==> config.mk <==
export PLATFORM = asap7
export DESIGN_NAME = serial_subtractor_4bits
export DESIGN_NICKNAME = d
export VERILOG_FILES = /design/src/rtl/serial_subtractor_4bits.sv
export SDC_FILE = /design/constraint.sdc
export NUM_CORES = 1
export LEC_CHECK = 0
export ABC_AREA = 1
export BUFFER_PORTS_ARGS = -buffer_cell BUFx2_ASAP7_75t_R
export CORE_AREA = 3 3 8.4 10
export CORNER = TC
export CTS_BUF_LIST = BUFx2_ASAP7_75t_R BUFx4_ASAP7_75t_R BUFx8_ASAP7_75t_R
export DETAILED_ROUTE_END_ITERATION = 12
export DIE_AREA = 0 0 11.4 13
export GPL_TIMING_DRIVEN = 0
export PLACE_DENSITY = 0.87
export SLEW_MARGIN = 5
export SYNTH_ARGS = -nofsm -noshare
export SYNTH_HDL_FRONTEND = slang
export SYNTH_SLANG_ARGS = --single-unit
==> constraint.sdc <==
# times in ps, capacitances in fF
create_clock -name clk -period 600 [get_ports clk]
set_clock_uncertainty 15 [all_clocks]
set_input_delay 60 -clock clk [delete_from_list [all_inputs] [get_ports clk]]
set_output_delay 60 -clock clk [all_outputs]
set_load 1 [all_outputs]
==> src/rtl/serial_subtractor_4bits.sv <==
// -----------------------------------------------------------------------------
// serial_subtractor_4bits
//
// Bit-serial binary subtractor: Diff = A - B - Bin, one bit per clock, LSB
// first. It uses a single full-subtractor cell and a borrow flip-flop. It is
// the sequential counterpart of the parallel 4-bit full adder.
//
// Optional feature macro: SERIAL_SUB_OVF_EN
//   When defined, adds the 'ovf' output. This is the signed two's-complement
//   overflow flag, updated together with Diff.
//
// Ports:
//   clk    in   rising-edge clock
//   rst_n  in   asynchronous active-low reset
//   start  in   operation request, sampled only while idle
//   A      in   minuend, captured on the accepted start
//   B      in   subtrahend, captured on the accepted start
//   Bin    in   borrow-in, captured on the accepted start
//   busy   out  high while bits are being processed (WIDTH cycles)
//   done   out  one-cycle pulse when Diff/Bout are freshly valid
//   Diff   out  registered difference, held until the next result
//   Bout   out  registered borrow-out (unsigned underflow)
//   ovf    out  (SERIAL_SUB_OVF_EN only) signed overflow, held with Diff
// -----------------------------------------------------------------------------
module serial_subtractor_4bits #(
  parameter int WIDTH = 4
) (
  input  logic             clk,
  input  logic             rst_n,
  input  logic             start,
  input  logic [WIDTH-1:0] A,
  input  logic [WIDTH-1:0] B,
  input  logic             Bin,
  output logic             busy,
  output logic             done,
  output logic [WIDTH-1:0] Diff,
  output logic             Bout
`ifdef SERIAL_SUB_OVF_EN
  ,
  output logic             ovf
`endif
);

  localparam int CW = (WIDTH > 1) ? $clog2(WIDTH) : 1;
  localparam logic [CW-1:0] LastBit = CW'(WIDTH - 1);

  typedef enum logic [1:0] {
    IDLE,
    SHIFT,
    DONE
  } state_t;

  state_t           state_q, state_d;
  logic [WIDTH-1:0] aReg_q, aReg_d;
  logic [WIDTH-1:0] bReg_q, bReg_d;
  logic [WIDTH-1:0] resReg_q, resReg_d;
  logic             borrow_q, borrow_d;
  logic [CW-1:0]    count_q, count_d;
  logic [WIDTH-1:0] diff_q, diff_d;
  logic             bout_q, bout_d;
  logic             done_q, done_d;
`ifdef SERIAL_SUB_OVF_EN
  logic             ovfBit_q, ovfBit_d;
  logic             ovf_q, ovf_d;
`endif

  // Full-subtractor cell acting on the current LSBs of the operand registers.
  logic aBit, bBit, dBit, brNext;

  always_comb begin
    aBit   = aReg_q[0];
    bBit   = bReg_q[0];
    dBit   = aBit ^ bBit ^ borrow_q;
    brNext = (~aBit & bBit) | (~(aBit ^ bBit) & borrow_q);
  end

  // Next-state and datapath logic. The outputs are loaded only in DONE, so
  // they stay stable while the next operation is in flight.
  always_comb begin
    state_d  = state_q;
    aReg_d   = aReg_q;
    bReg_d   = bReg_q;
    resReg_d = resReg_q;
    borrow_d = borrow_q;
    count_d  = count_q;
    diff_d   = diff_q;
    bout_d   = bout_q;
    done_d   = 1'b0;
`ifdef SERIAL_SUB_OVF_EN
    ovfBit_d = ovfBit_q;
    ovf_d    = ovf_q;
`endif

    case (state_q)
      IDLE: begin
        if (start) begin
          aReg_d   = A;
          bReg_d   = B;
          borrow_d = Bin;
          resReg_d = '0;
          count_d  = '0;
          state_d  = SHIFT;
        end
      end

      SHIFT: begin
        // The result enters from the MSB side, so after WIDTH shifts the
        // first (LSB) difference bit has reached bit 0.
        resReg_d = {dBit, resReg_q[WIDTH-1:1]};
        aReg_d   = aReg_q >> 1;
        bReg_d   = bReg_q >> 1;
        borrow_d = brNext;
        count_d  = count_q + CW'(1);
        if (count_q == LastBit) begin
          state_d = DONE;
`ifdef SERIAL_SUB_OVF_EN
          // On the MSB cycle the cell inputs are the operand sign bits.
          ovfBit_d = (aBit ^ bBit) & (aBit ^ dBit);
`endif
        end
      end

      DONE: begin
        diff_d  = resReg_q;
        bout_d  = borrow_q;
        done_d  = 1'b1;
`ifdef SERIAL_SUB_OVF_EN
        ovf_d   = ovfBit_q;
`endif
        state_d = IDLE;
      end

      default: state_d = IDLE;
    endcase
  end

  // State and datapath registers. The asynchronous reset aborts any
  // operation in progress and clears the visible outputs immediately.
  always_ff @(posedge clk or negedge rst_n) begin
    if (!rst_n) begin
      state_q  <= IDLE;
      aReg_q   <= '0;
      bReg_q   <= '0;
      resReg_q <= '0;
      borrow_q <= 1'b0;
      count_q  <= '0;
      diff_q   <= '0;
      bout_q   <= 1'b0;
      done_q   <= 1'b0;
`ifdef SERIAL_SUB_OVF_EN
      ovfBit_q <= 1'b0;
      ovf_q    <= 1'b0;
`endif
    end else begin
      state_q  <= state_d;
      aReg_q   <= aReg_d;
      bReg_q   <= bReg_d;
      resReg_q <= resReg_d;
      borrow_q <= borrow_d;
      count_q  <= count_d;
      diff_q   <= diff_d;
      bout_q   <= bout_d;
      done_q   <= done_d;
`ifdef SERIAL_SUB_OVF_EN
      ovfBit_q <= ovfBit_d;
      ovf_q    <= ovf_d;
`endif
    end
  end

  // Output mapping.
  always_comb begin
    busy = (state_q == SHIFT);
    done = done_q;
    Diff = diff_q;
    Bout = bout_q;
`ifdef SERIAL_SUB_OVF_EN
    ovf  = ovf_q;
`endif
  end

endmodule

After elaboration in Yosys (flattened, before gate mapping)
Cells that the tools add are included.
{"block": "word_totals", "output_inout_bits": 7, "ff_bits": 23, "word_cells": 40, "inputBits": 12}
{"block": "op_classes", "n_eq_ne": 5, "n_reduce_logical": 4, "bitwise_logic": 7, "mux": 14, "n_addsub": 1}
{"operator": "$pmux 4 s2", "n": 3}
{"operator": "$mux 4", "n": 3}
{"operator": "$pmux 2 s2", "n": 2}
{"operator": "$mux 2", "n": 3}
{"operator": "$eq 2x2->1 const B", "n": 2}
{"operator": "$reduce_and 2->1", "n": 2}
{"operator": "$add 2x1->2 const B", "n": 1}
{"operator": "$and 1x1->1", "n": 2}
{"operator": "$eq 2x1->1 const B", "n": 1}
{"operator": "$logic_not 2->1", "n": 1}
{"operator": "$mux 1", "n": 2}
{"operator": "$ne 2x1->1 const B", "n": 1}
{"operator": "$ne 2x2->1 const B", "n": 1}
{"operator": "$not 1->1", "n": 2}
{"operator": "$pmux 1 s2", "n": 1}
{"operator": "$reduce_bool 2->1", "n": 1}
{"operator": "$xor 1x1->1", "n": 2}
{"operator": "$or 1x1->1", "n": 1}

Logic depth before layout (Yosys ltp)
Gate-level depths: netlist of the first run.
{"block": "depth", "word_depth": 5, "depth_mapped": 7, "ltp_nobuf": 5}

Least setup slack after synthesis of the first run
OpenSTA, ideal clock, no wires.
{"block": "synth_timing", "path_type": "reg-to-reg", "from": "register state_q[1]", "to": "register bReg_q[0]", "setup_time_ps": 22.4, "setup_slack_ps": 365.1, "path_stages_with_launch": 6, "arrival_time_ps": 197.6, "cell_sequence": "DFFASRHQNx1 > INVx6 > AOI21x1 > BUFx12f > OAI21x1 > NAND2x2"}
{"block": "synth_between", "elab_chain_cells": 3, "elab_cells_between_ends": 6}
{"element": "from (decl)", "line_no": "53", "text": "state_t state_q, state_d;"}
{"element": "from (signal assigned)", "line_no": "155", "text": "state_q <= state_d;"}
{"element": "$eq 2x1->1 or $logic_not 2->1 (tied branches)", "line_no": "94", "text": "case (state_q)"}
{"element": "$reduce_bool 2->1 (no source line) or $ne 2x2->1 (tied branches)"}
{"element": "$reduce_and 2->1 (no source line)"}
{"element": "to (signal assigned)", "line_no": "157", "text": "bReg_q <= bReg_d;"}
{"element": "to (decl)", "line_no": "55", "text": "logic [WIDTH-1:0] bReg_q, bReg_d;"}
Several ways; a longest one is shown, not always the timed one.
A chain may end at the register's enable or synchronous reset.

Final worst setup path of the first run
{"block": "layout_timing", "from": "register state_q[1]", "to": "output busy"}
{"block": "layout_between", "elab_chain_cells": 1}
{"element": "$eq 2x1->1", "line_no": "173", "text": "busy = (state_q == SHIFT);"}
{"element": "to (decl)", "line_no": "34", "text": "output logic busy,"}
No other way between the ends.

==> metrics.md, run 1 <==
| Metric | Value |
|---|---|
| Number of detailed-routing iterations run before antenna repair | 3 |
| Largest net degree at the start of global routing | 24 |
| Gr ovfl total | 0 |
| FF+latch count, synth | 23 |
| Final count of pins violating max slew | 0 |
| Share of layout cells above drive strength 1 | 28.9% |
| Ratio of total power to cell area | 10,500 nW/um2 |
| Fin Setup TNS | 0 ps |
| Number of instances in the synthesized netlist | ~120 |
| Vias/cell | between 5 and 6 |
| Total wire length | about 330 um |
| Sequential Area | 8.72 um2 |
| Layout Nets | 180 |
| Post-cts sizing count | 0 |
| Upper clock frequency limit | 3170 MHz |
| Final Setup Violations | 0 |
| Utilization after layout | 64.4% |
| Count of pins on the block boundary | 19 |
| Vias after detailed routing | 1,136 |
| # fillers | 180 |
| Status | complete, no violations |
| Post-synthesis share of cell area spent on and, or, nand and nor gates | a little over a fifth |
| Die Height | 13 um |
| GRT Total Usage | 2.80% |
| HPWL Detailed | 266 um |
| Main combinational cell family by area after synthesis | simple AND/OR/NAND/NOR gates |
| Core Area | 36.1 um2 |
| Class of the most critical hold timing path | in -> async |
| Total Die Area | roughly 150 um2 |
| Number of input and output port buffers inserted | 18 |
| Setup crit start kind | flip-flop |
| Starting DRT DRC Count | 4 |
| Area delta synth->final | 20.9% |
| Required time reported for the critical path endpoint | 525 ps |
| Unrepaired setup endpoints after global routing | false |
| Fraction of the mapped netlist area in compound gates | 18.2% |
| Leak | 15.4 nW |
| CTS H-tree depth | 1 |
| Number of max-cap violations | 0 |
| Routed wire length per instance | 1.51 um |
| Global-route wire length before repair | 547 um |
| Depth of the worst register-to-register path | 5 |
| Setup fix buffers added after clock tree synthesis | 0 |
| Data arrival time of the worst path | between 200 and 250 ps |
| Shortest clock period the worst path allows after layout | 315 ps |
| Placer congestion estimate | 0.482 |
| N_diodes | 0 |
| Hold-fix buffers at CTS | 0 |
| CTS buffer count | 3 |
| Worst setup path category | reg -> out |
| Synthesized area | 19.2 um2 |
| Number of placement rows | 25 |
| Most frequent cells in the layout | 23 x DFFASRHQNx1, 23 x TIEHIx1, 23 x INVx1, 22 x BUFx2, 12 x OAI21x1 |
| Insertion delay to the later sink of the worst-skew pair | approximately 48 ps |
| Arithmetic-cell share of the synthesized area counting full adders, half adders and majority gates | 1.06% |
| Period utilization | 52.6% |
| Area taken by multi-input logic gates | roughly 7.8 um2 |
| Max clock buf depth | 2 |
| Crit. End Element | primary output |
| CTS tree | done |
| Number of design rule violations left after detail routing | 0 |
| TritonCTS sink count | 23 |
| Max-Slew Margin vs Limit | between 60% and 70% |
| Top fanout value on the critical path | 10 |
| Number of distinct library cells after synthesis | 22 |
| Clock slew at reported path FFs | 39 ps |
| Warnings from Yosys | 1 |
| Register area share after synthesis | around 45% |
| CTS Root Cell | BUFx2 |
| Antenna viol nets, final | 0 |
| Die Span X | 11.4 um |
| Number of global-route vias before repair | between 1k and 1.5k |
| Mean instance size in the synthesized netlist | 0.158 um2 |
| Hold Vio Cnt, Final | 0 |
| Effective utilization at floorplan | a little over half |
| Synthesized-area fraction occupied by xor and xnor cells | 0% |
| Peak supply drop | 3920 uV |
| Slew @ Worst Pin | 100 ps |
==> flip-flops by register name (all words and copies together) (netlist names) <==
register / flops
count_q: 2
borrow_q: 1
bReg_q: 4
state_q: 2
aReg_q: 4
Diff: 4
done: 1
resReg_q: 4
Bout: 1
==> logic make-up (layout without fill, tap and decap cells) <==
kind of cell | count (synthesis) | after routing
simple gates | 36 | 36
buf+inv | 31 | 53
other cells | 1 | 23
fa+ha+maj | 1 | 1
compound gates | 30 | 30
flops | 23 | 23
==> worst max-delay path: stages, from the launching register on <==
cell and delay (ps):
DFFASRHQNx1 92, BUFx12f 34, NAND2x2 26, INVx2 16, BUFx2 23
==> cells in the mapped netlist (all sizes together) <==
master | instances | area share (%)
BUF | 5 | 6.8
FA | 1 | 1.1
OAI22 | 4 | 3.0
NAND2 | 18 | 10
OR2 | 5 | 2.3
AOI21 | 8 | 4.9
NOR3 | 7 | 5.8
OAI21 | 12 | 7.3
NOR2 | 3 | 1.7
TIEHI | 1 | 0.23
AND3 | 1 | 0.45
AND2 | 1 | 0.45
OR3 | 1 | 0.45
AO21 | 2 | 0.91
INV | 26 | 6.9
OA21 | 4 | 2.1
DFFASRHQN | 23 | 45
==> stage by stage <==
| stage | setup slack (ps) | power (mW) | std cells | cell area [um2] | hold slack (ps) |
|---|---|---|---|---|---|
| floorplan | 365 | 0.207 | 144 | 20.2 | 23.8 |
| global placement | 344 | 0.224 | 212 | 23.0 | 43.2 |
| detailed placement | 344 | 0.228 | 212 | 23.0 | 44.1 |
| CTS | 283 | 0.247 | 216 | 23.3 | 5.35 |
| global route | 276 | 0.255 | 216 | 23.3 | 4.60 |
| finish | 285 | 0.245 | 216 | 23.3 | 2.84 |
==> layer usage <==
| metal | wire length (um) | vias up | track usage (%) |
|---|---|---|---|
| M1 | - | 439 | - |
| M7 | 0 | - | 0 |
| M6 | 0 | 0 | 0 |
| M2 | 112 | 636 | 5.52 |
| M4 | 28 | 15 | 1.13 |
| M3 | 169 | 46 | 5.92 |
| M5 | 16 | 0 | 0.925 |
==> where the power goes <==
group / total [mW] / internal, mW / switching, mW
Clock: 0.0203 / 0.00683 / 0.0134
Combinational: 0.138 / 0.0614 / 0.0768
Sequential: 0.0867 / 0.0710 / 0.0157
Total: 0.245 / 0.139 / 0.106
==> path summary, 6_finish.rpt <==
path,end,startpoint,slack (ps)
setup / recovery,busy,state_q[1],285
hold / removal,Diff[0],rst_n,3
setup reg to reg,bReg_q[0],state_q[1],346
hold reg to reg,resReg_q[0],resReg_q[0],42
max in group asynchronous,count_q[0],rst_n,540
min in group clk,bReg_q[3],B[3],7
==> area by class of cell <==
cell class	count	area share, %
Sequential cell	23	37.5
Timing Repair Buffer	18	5.64
Tap cell	50	6.27
Tie cell	23	4.33
Inverter	26	5.71
Buffer	5	5.64
Clock buffer	4	1.25
Multi-Input combinational cell	67	33.7
Note: power is estimated with default switching activity, not from simulation.
==> inputs of run 2 (changes only) <==
clock period = 330 ps   (was 600 ps; I/O delays follow)
==> run 2 against run 1 <==
  * Critical path type unchanged
  * Via count grew 1.3%
  * Non-clock buffer count increased by 11
  * Global-route usage is 0.092 points higher
  * Combinational power increased by 83%
  * Sequential share of layout area decreased by 1.2 points
  * The flow now finishes with violations (negative hold slack)
  * Sequential power up 82%
  * Critical endpoint unchanged
  * Largest cell class unchanged
==> metrics.md, run 2 (synthesized netlist as in run 1, its figures left out) <==
| Metric | Value |
|---|---|
| Status | finished with violations |
| Violated checks | negative hold slack |
| Class of the most critical hold timing path | in -> reg |
| Insertion delay to the later sink of the worst-skew pair | 48 ps (about the same) |
| Die Span X | 11.4 um (unchanged) |
| Number of max-cap violations | 0 (unchanged) |
| Total Die Area | 148 um2 (unchanged) |
| Routed length on M2 | 116 um (+3.6%) |
| Highest cell delay on the worst timing path | 92 ps (about the same) |
| Placed cell areas | 23.0 um2 (unchanged) |
| Clock slew at reported path FFs | 39 ps (about the same) |
| Core Area | 36.1 um2 (unchanged) |
| Final count of pins violating max slew | 0 (unchanged) |
| Global-route wire length before repair | 568 um (+3.8%) |
| Post-route cell area | 24.1 um2 (+3.4%) |
| CTS buffer count | 3 (unchanged) |
| Number of detailed-routing iterations run before antenna repair | 2 (-1) |
| Slew @ Worst Pin | 101 ps (+1.49 ps) |
| Total M3 wirelength after detailed routing | 182 um (+7.7%) |
| N_diodes | 0 (unchanged) |
| Period utilization | 87.5% |
| Gr ovfl total | 0 (unchanged) |
| Area delta synth->final | 25.1% |
| Layout Nets | 191 (+6.1%) |
| Shortest clock period the worst path allows after layout | around 290 ps |
| Starting DRT DRC Count | 9 (+5) |
| Max-Slew Margin vs Limit | 68.3% (-0.46 points) |
| Die Height | 13 um (unchanged) |
| Setup crit start kind | flip-flop |
| Number of input and output port buffers inserted | 18 (unchanged) |
| Setup fix buffers added after clock tree synthesis | 0 (unchanged) |
| R2r setup slk | 77 ps (-269 ps) |
| # fillers | 176 (-2.2%) |
| Fin Setup TNS | 0 ps (unchanged) |
| Placer congestion estimate | 0.482 (unchanged) |
| Launching instance or port of the critical path | state_q[1] |
| Number of placement rows | 25 (unchanged) |
| Largest net degree at the start of global routing | 24 (unchanged) |
| Number of instances on the worst hold path | 5 |
| Unrepaired setup endpoints after global routing | false |
| Total wire length | 339 um (+4.0%) |
| Effective utilization at floorplan | 53.3% (unchanged) |
| Vias/cell | 5.07 (-3.6%) |
| Number of design rule violations left after detail routing | 0 (unchanged) |
| Max clock buf depth | 2 (unchanged) |
| CTS Root Cell | BUFx2 |
| Worst hold-check slack | -0.415 ps (-3.25 ps) |
| Peak supply drop | 7130 uV (+82%) |
| Highest-delay cell along the critical path | DFFASRHQNx1 |
| Antenna viol nets, final | 0 (unchanged) |
| Switching power of the nets | 0.193 mW (+82%) |
| Critical register-to-register path endpoint | bReg_q[0] |
| Power Internal | 0.255 mW (+83%) |
| Routed wire length per instance | 1.49 um (-1.1%) |
| Overall power | 0.448 mW (+83%) |
| Clock share of power | 8.2% (about the same) |
| Top fanout value on the critical path | 10 (unchanged) |
| Critical-path cell list | BUFx12f > NAND2x2 > INVx2 > BUFx2 |
| Number of global-route vias before repair | 1,172 (+4.9%) |
| Count of pins on the block boundary | 19 (unchanged) |
| Most frequent cells in the layout | 33 x BUFx2, 23 x DFFASRHQNx1, 23 x TIEHIx1, 23 x INVx1, 12 x OAI21x1 |
| Worst setup path category | reg -> out |
| CTS tree | done |
| CTS H-tree depth | 1 (unchanged) |
| Commonest non-fill, non-tap cell in the layout | BUFx2 |
| Switching fraction of total power | 43.1% (-0.11 points) |
| Crit path max-delay family | flip-flops |
| Crit. End Element | primary output |
| Sequential share of power | 35.2% (-0.2 points) |
| Routed length on M4 | 26 um (-7.1%) |
| Upper clock frequency limit | approximately 3500 MHz |
| TritonCTS sink count | 23 (unchanged) |
| Leak | 16.2 nW (+4.9%) |
| Utilization after layout | 66.7% (+2.2 points) |
| Final Setup Violations | 0 (unchanged) |
| Share of layout cells above drive strength 1 | 33.3% (+4.4 points) |
| Vias after detailed routing | 1,151 (+1.3%) |
| GRT Total Usage | 2.89% (+0.092 points) |
| Crit path buf inv count | 3 (unchanged) |
| HPWL Detailed | 266 um (unchanged) |
| Reg2Reg Launch Point | state_q[1] |
| Hold Vio Cnt, Final | 1 (+1) |
| Comb power frac | 56.6% (+0.2 points) |
| Ratio of total power to cell area | 18,600 nW/um2 (+77%) |
| Data arrival time of the worst path | 241 ps (about the same) |
| Worst hold start | A[0] |
| Depth of the worst register-to-register path | 5 (unchanged) |
| Worst hold path endpoint | aReg_q[0] |
| Required time reported for the critical path endpoint | 282 ps (-243 ps) |
run 2: cell type report:
cell class                 count  area [um2]  area share, %
sequential                    23        8.72           36.2
multi-input combinational     67        7.83           32.5
timing repair buffer          29        2.11           8.79
tap                           50        1.46           6.06
inverter                      26        1.33           5.52
buffer                         5        1.31           5.45
tie                           23        1.01           4.18
clock buffer                   4       0.292           1.21
run 2: power by group through the flow:
stage / clock [mW] / combinational (mW) / sequential, mW
finish: 0.0369 / 0.253 / 0.158
global placement: 0 / 0.248 / 0.160
detailed placement: 0 / 0.254 / 0.161
floorplan: 0 / 0.218 / 0.158
global route: 0.0393 / 0.267 / 0.160
CTS: 0.0368 / 0.256 / 0.158
run 2: tightest hold or removal path, stage by stage:
cell     delay (ps)
BUFx2            15
INVx1             8
AOI21x1           8
OAI21x1          13
NAND2x2           7
run 2: how the worst max path moves through the flow:
stage / depth (start not counted) / to / slack (ps)
after floorplan: 5 / bReg_q[0] / 95
after global placement: 5 / bReg_q[0] / 82
after detailed placement: 5 / bReg_q[0] / 80
after CTS: 4 / busy / 40
after global routing: 4 / busy / 33
final: 4 / busy / 41
run 2: stage by stage:
step,std cells,setup WS [ps]
after floorplan,144,95.1
after global placement,212,81.6
after detailed placement,212,79.9
after CTS,226,40.3
after global routing,227,32.8
final,227,41.3
run 2: routing by layer:
metal / global-route usage, % / part of all wire, %
M2: 5.68 / 34
M3: 6.20 / 54
M4: 1.18 / 7.7
M5: 0.843 / 3.8
M6: 0 / 0
M7: 0 / 0
run 2: timing repair:
action                                 in CTS  in global routing
gates resized for setup                     0                  0
setup endpoints to repair                   0                  0
hold buffers                               10                  1
endpoints found under the hold margin      29                  1
==> inputs of run 3 (changes only) <==
CELL_PAD_IN_SITES_DETAIL_PLACEMENT = 1   (was unset)
CELL_PAD_IN_SITES_GLOBAL_PLACEMENT = 2   (was unset)
CORE_AREA = 3 3 9.3 11   (was 3 3 8.4 10)
DIE_AREA = 0 0 12.3 14   (was 0 0 11.4 13)
PLACE_DENSITY = 0.91   (was 0.87)
==> run 3 against run 2 <==
  * The flow now finishes without violations
  * Final area grew 1.4%
  * Via count up 2.2%
  * Worst setup slack got worse by 4.6 ps
  * Cell count increased by 3.5%
  * First-iteration DRC count grew to 3.7 times the previous value
  * Global-route usage decreased by 0.24 points
  * Clock power grew 3%
  * Combinational power about the same
  * Routed wire length rose by 4.1%
  * Highest routed layer unchanged
==> metrics.md, run 3 (synthesized netlist as in run 1, its figures left out) <==
| Metric | Value |
|---|---|
| Most frequent cells in the layout | 34 x BUFx2, 23 x DFFASRHQNx1, 23 x TIEHIx1, 23 x INVx1, 12 x OAI21x1 |
| Required time reported for the critical path endpoint | 282 ps (about the same) |
| CTS buffer count | 3 (unchanged) |
| Number of design rule violations left after detail routing | 0 (unchanged) |
| Depth of the worst register-to-register path | 5 (unchanged) |
| Max-Slew Margin vs Limit | 67.9% (-0.38 points) |
| Global-route wire length before repair | 578 um (+1.8%) |
| Slew @ Worst Pin | 103 ps (+1.21 ps) |
| Top fanout value on the critical path | 10 (unchanged) |
| Sequential Area | 8.72 um2 (unchanged) |
| HPWL Detailed | 281 um (+5.9%) |
| Final Setup Violations | 0 (unchanged) |
| Utilization after layout | 51.5% (-15 points) |
| Class of the most critical hold timing path | in -> async |
| Critical-path cell list | BUFx12f > NAND2x2 > INVx2 > BUFx2 |
| Layout Nets | 193 (+1.0%) |
| Highest-delay cell along the critical path | DFFASRHQNx1 |
| Ratio of total power to cell area | 18,400 nW/um2 (-1.2%) |
| Effective utilization at floorplan | 40.6% (-13 points) |
| Vias after detailed routing | 1,176 (+2.2%) |
| Worst setup path category | reg -> out |
| N_diodes | 0 (unchanged) |
| Peak supply drop | 3070 uV (-57%) |
| # fillers | 341 (+94%) |
| Total Die Area | 172 um2 (+16%) |
| Non-Filler Instances | 235 (+3.5%) |
| Setup fix buffers added after clock tree synthesis | 0 (unchanged) |
| Count of pins on the block boundary | 19 (unchanged) |
| CTS tree | done |
| Unrepaired setup endpoints after global routing | false |
| Max clock buf depth | 2 (unchanged) |
| Antenna viol nets, final | 0 (unchanged) |
| Insertion delay to the later sink of the worst-skew pair | 50 ps (+2 ps) |
| Setup crit start kind | flip-flop |
| Hold Vio Cnt, Final | 0 (-1) |
| Number of detailed-routing iterations run before antenna repair | 2 (unchanged) |
| Placer congestion estimate | 0.481 (-0.29%) |
| Status | complete, no violations |
| Die Span X | 12.3 um (+7.9%) |
| Highest cell delay on the worst timing path | 92 ps (about the same) |
| Data arrival time of the worst path | 245 ps (+5 ps) |
| CTS Root Cell | BUFx2 |
| Final count of pins violating max slew | 0 (unchanged) |
| Number of max-cap violations | 0 (unchanged) |
| Number of cells after detailed placement | 218 (+2.8%) |
| Shortest clock period the worst path allows after layout | 293 ps (+4.56 ps) |
| Total wire length | 353 um (+4.1%) |
| Fin Setup TNS | 0 ps (unchanged) |
| Vias/cell | 5.00 (-1.3%) |
| Starting DRT DRC Count | 33 (+24) |
| Period utilization | 88.9% (+1.4 points) |
| Largest net degree at the start of global routing | 24 (unchanged) |
| Leak | 16.3 nW (+1.1%) |
| TritonCTS sink count | 23 (unchanged) |
| Clock slew at reported path FFs | 43 ps (+4 ps) |
| Number of global-route vias before repair | 1,208 (+3.1%) |
| CTS H-tree depth | 1 (unchanged) |
| Core Area | 47.4 um2 (+31%) |
| Gr ovfl total | 0 (unchanged) |
| Commonest non-fill, non-tap cell in the layout | BUFx2 |
| Number of placement rows | 28 (+12%) |
| Share of layout cells above drive strength 1 | 34.1% (+0.74 points) |
| Number of input and output port buffers inserted | 18 (unchanged) |
| Upper clock frequency limit | 3410 MHz (-1.6%) |
| Area taken by multi-input logic gates | 7.83 um2 (unchanged) |
| Routed wire length per instance | 1.50 um (+0.58%) |
| GRT Total Usage | 2.65% (-0.24 points) |
| Crit. End Element | primary output |
| Area delta synth->final | 26.8% |
| Die Height | 14 um (+7.7%) |
## run 3: cell types whose count changed in the layout (fill, tap and decap cells not counted)
cell	change
BUFx2	+1
INVx4	+1
## run 3: worst max-delay path: cells and delay by family (launching register included)
kind | cells | cell delay, ps
buffers and inverters | 3 | 75
flip-flops | 1 | 92
AND/OR/NAND/NOR | 1 | 26
## run 3: power by group
part           switching (mW)  internal [mW]
Clock                  0.0270         0.0110
Sequential             0.0290          0.129
Combinational           0.139          0.114
Total                   0.195          0.254
## run 3: per-stage QoR
| stage | total power [mW] | worst slack [ps] | hold slack, ps | cell area (um2) |
|---|---|---|---|---|
| finish | 0.449 | 36.8 | 4.30 | 24.4 |
| global placement | 0.410 | 81.2 | 37.6 | 23.1 |
| floorplan | 0.376 | 95.1 | -3.16 | 20.2 |
| CTS | 0.455 | 33.4 | 4.30 | 24.4 |
| detailed placement | 0.416 | 78.8 | 38.1 | 23.1 |
| global route | 0.469 | 26.7 | 2.83 | 24.4 |
## run 3: cell type report
cell class | instances | share of cell area, %
flip-flops and latches | 23 | 35.7
multi-input cells | 67 | 32.1
repair buffers | 31 | 9.26
well taps | 56 | 6.69
inverters | 26 | 5.44
plain buffers | 5 | 5.38
tie cells | 23 | 4.12
clock buffers | 3 | 0.897
clock inverters | 1 | 0.359
## run 3: worst paths after layout
check	startpoint	endpoint	slack [ps]
max	state_q[1]	busy	37
min	rst_n	Diff[0]	4
max reg2reg	state_q[1]	bReg_q[2]	72
min reg2reg	resReg_q[0]	resReg_q[0]	41
max in group asynchronous	rst_n	bReg_q[1]	265
min in group clk	start	count_q[1]	5
## run 3: routing by layer
| layer | GRT usage [%] | wire [um] |
|---|---|---|
| M5 | 1.15 | 16 |
| M6 | 0 | 0 |
| M3 | 5.20 | 174 |
| M7 | 0 | 0 |
| M2 | 5.15 | 132 |
| M4 | 1.44 | 30 |
## run 3: timing repair
action                                 4_1_cts  5_1_grt
endpoints found under the hold margin       32        0
hold buffers                                13        0
gates resized for setup                      0        0
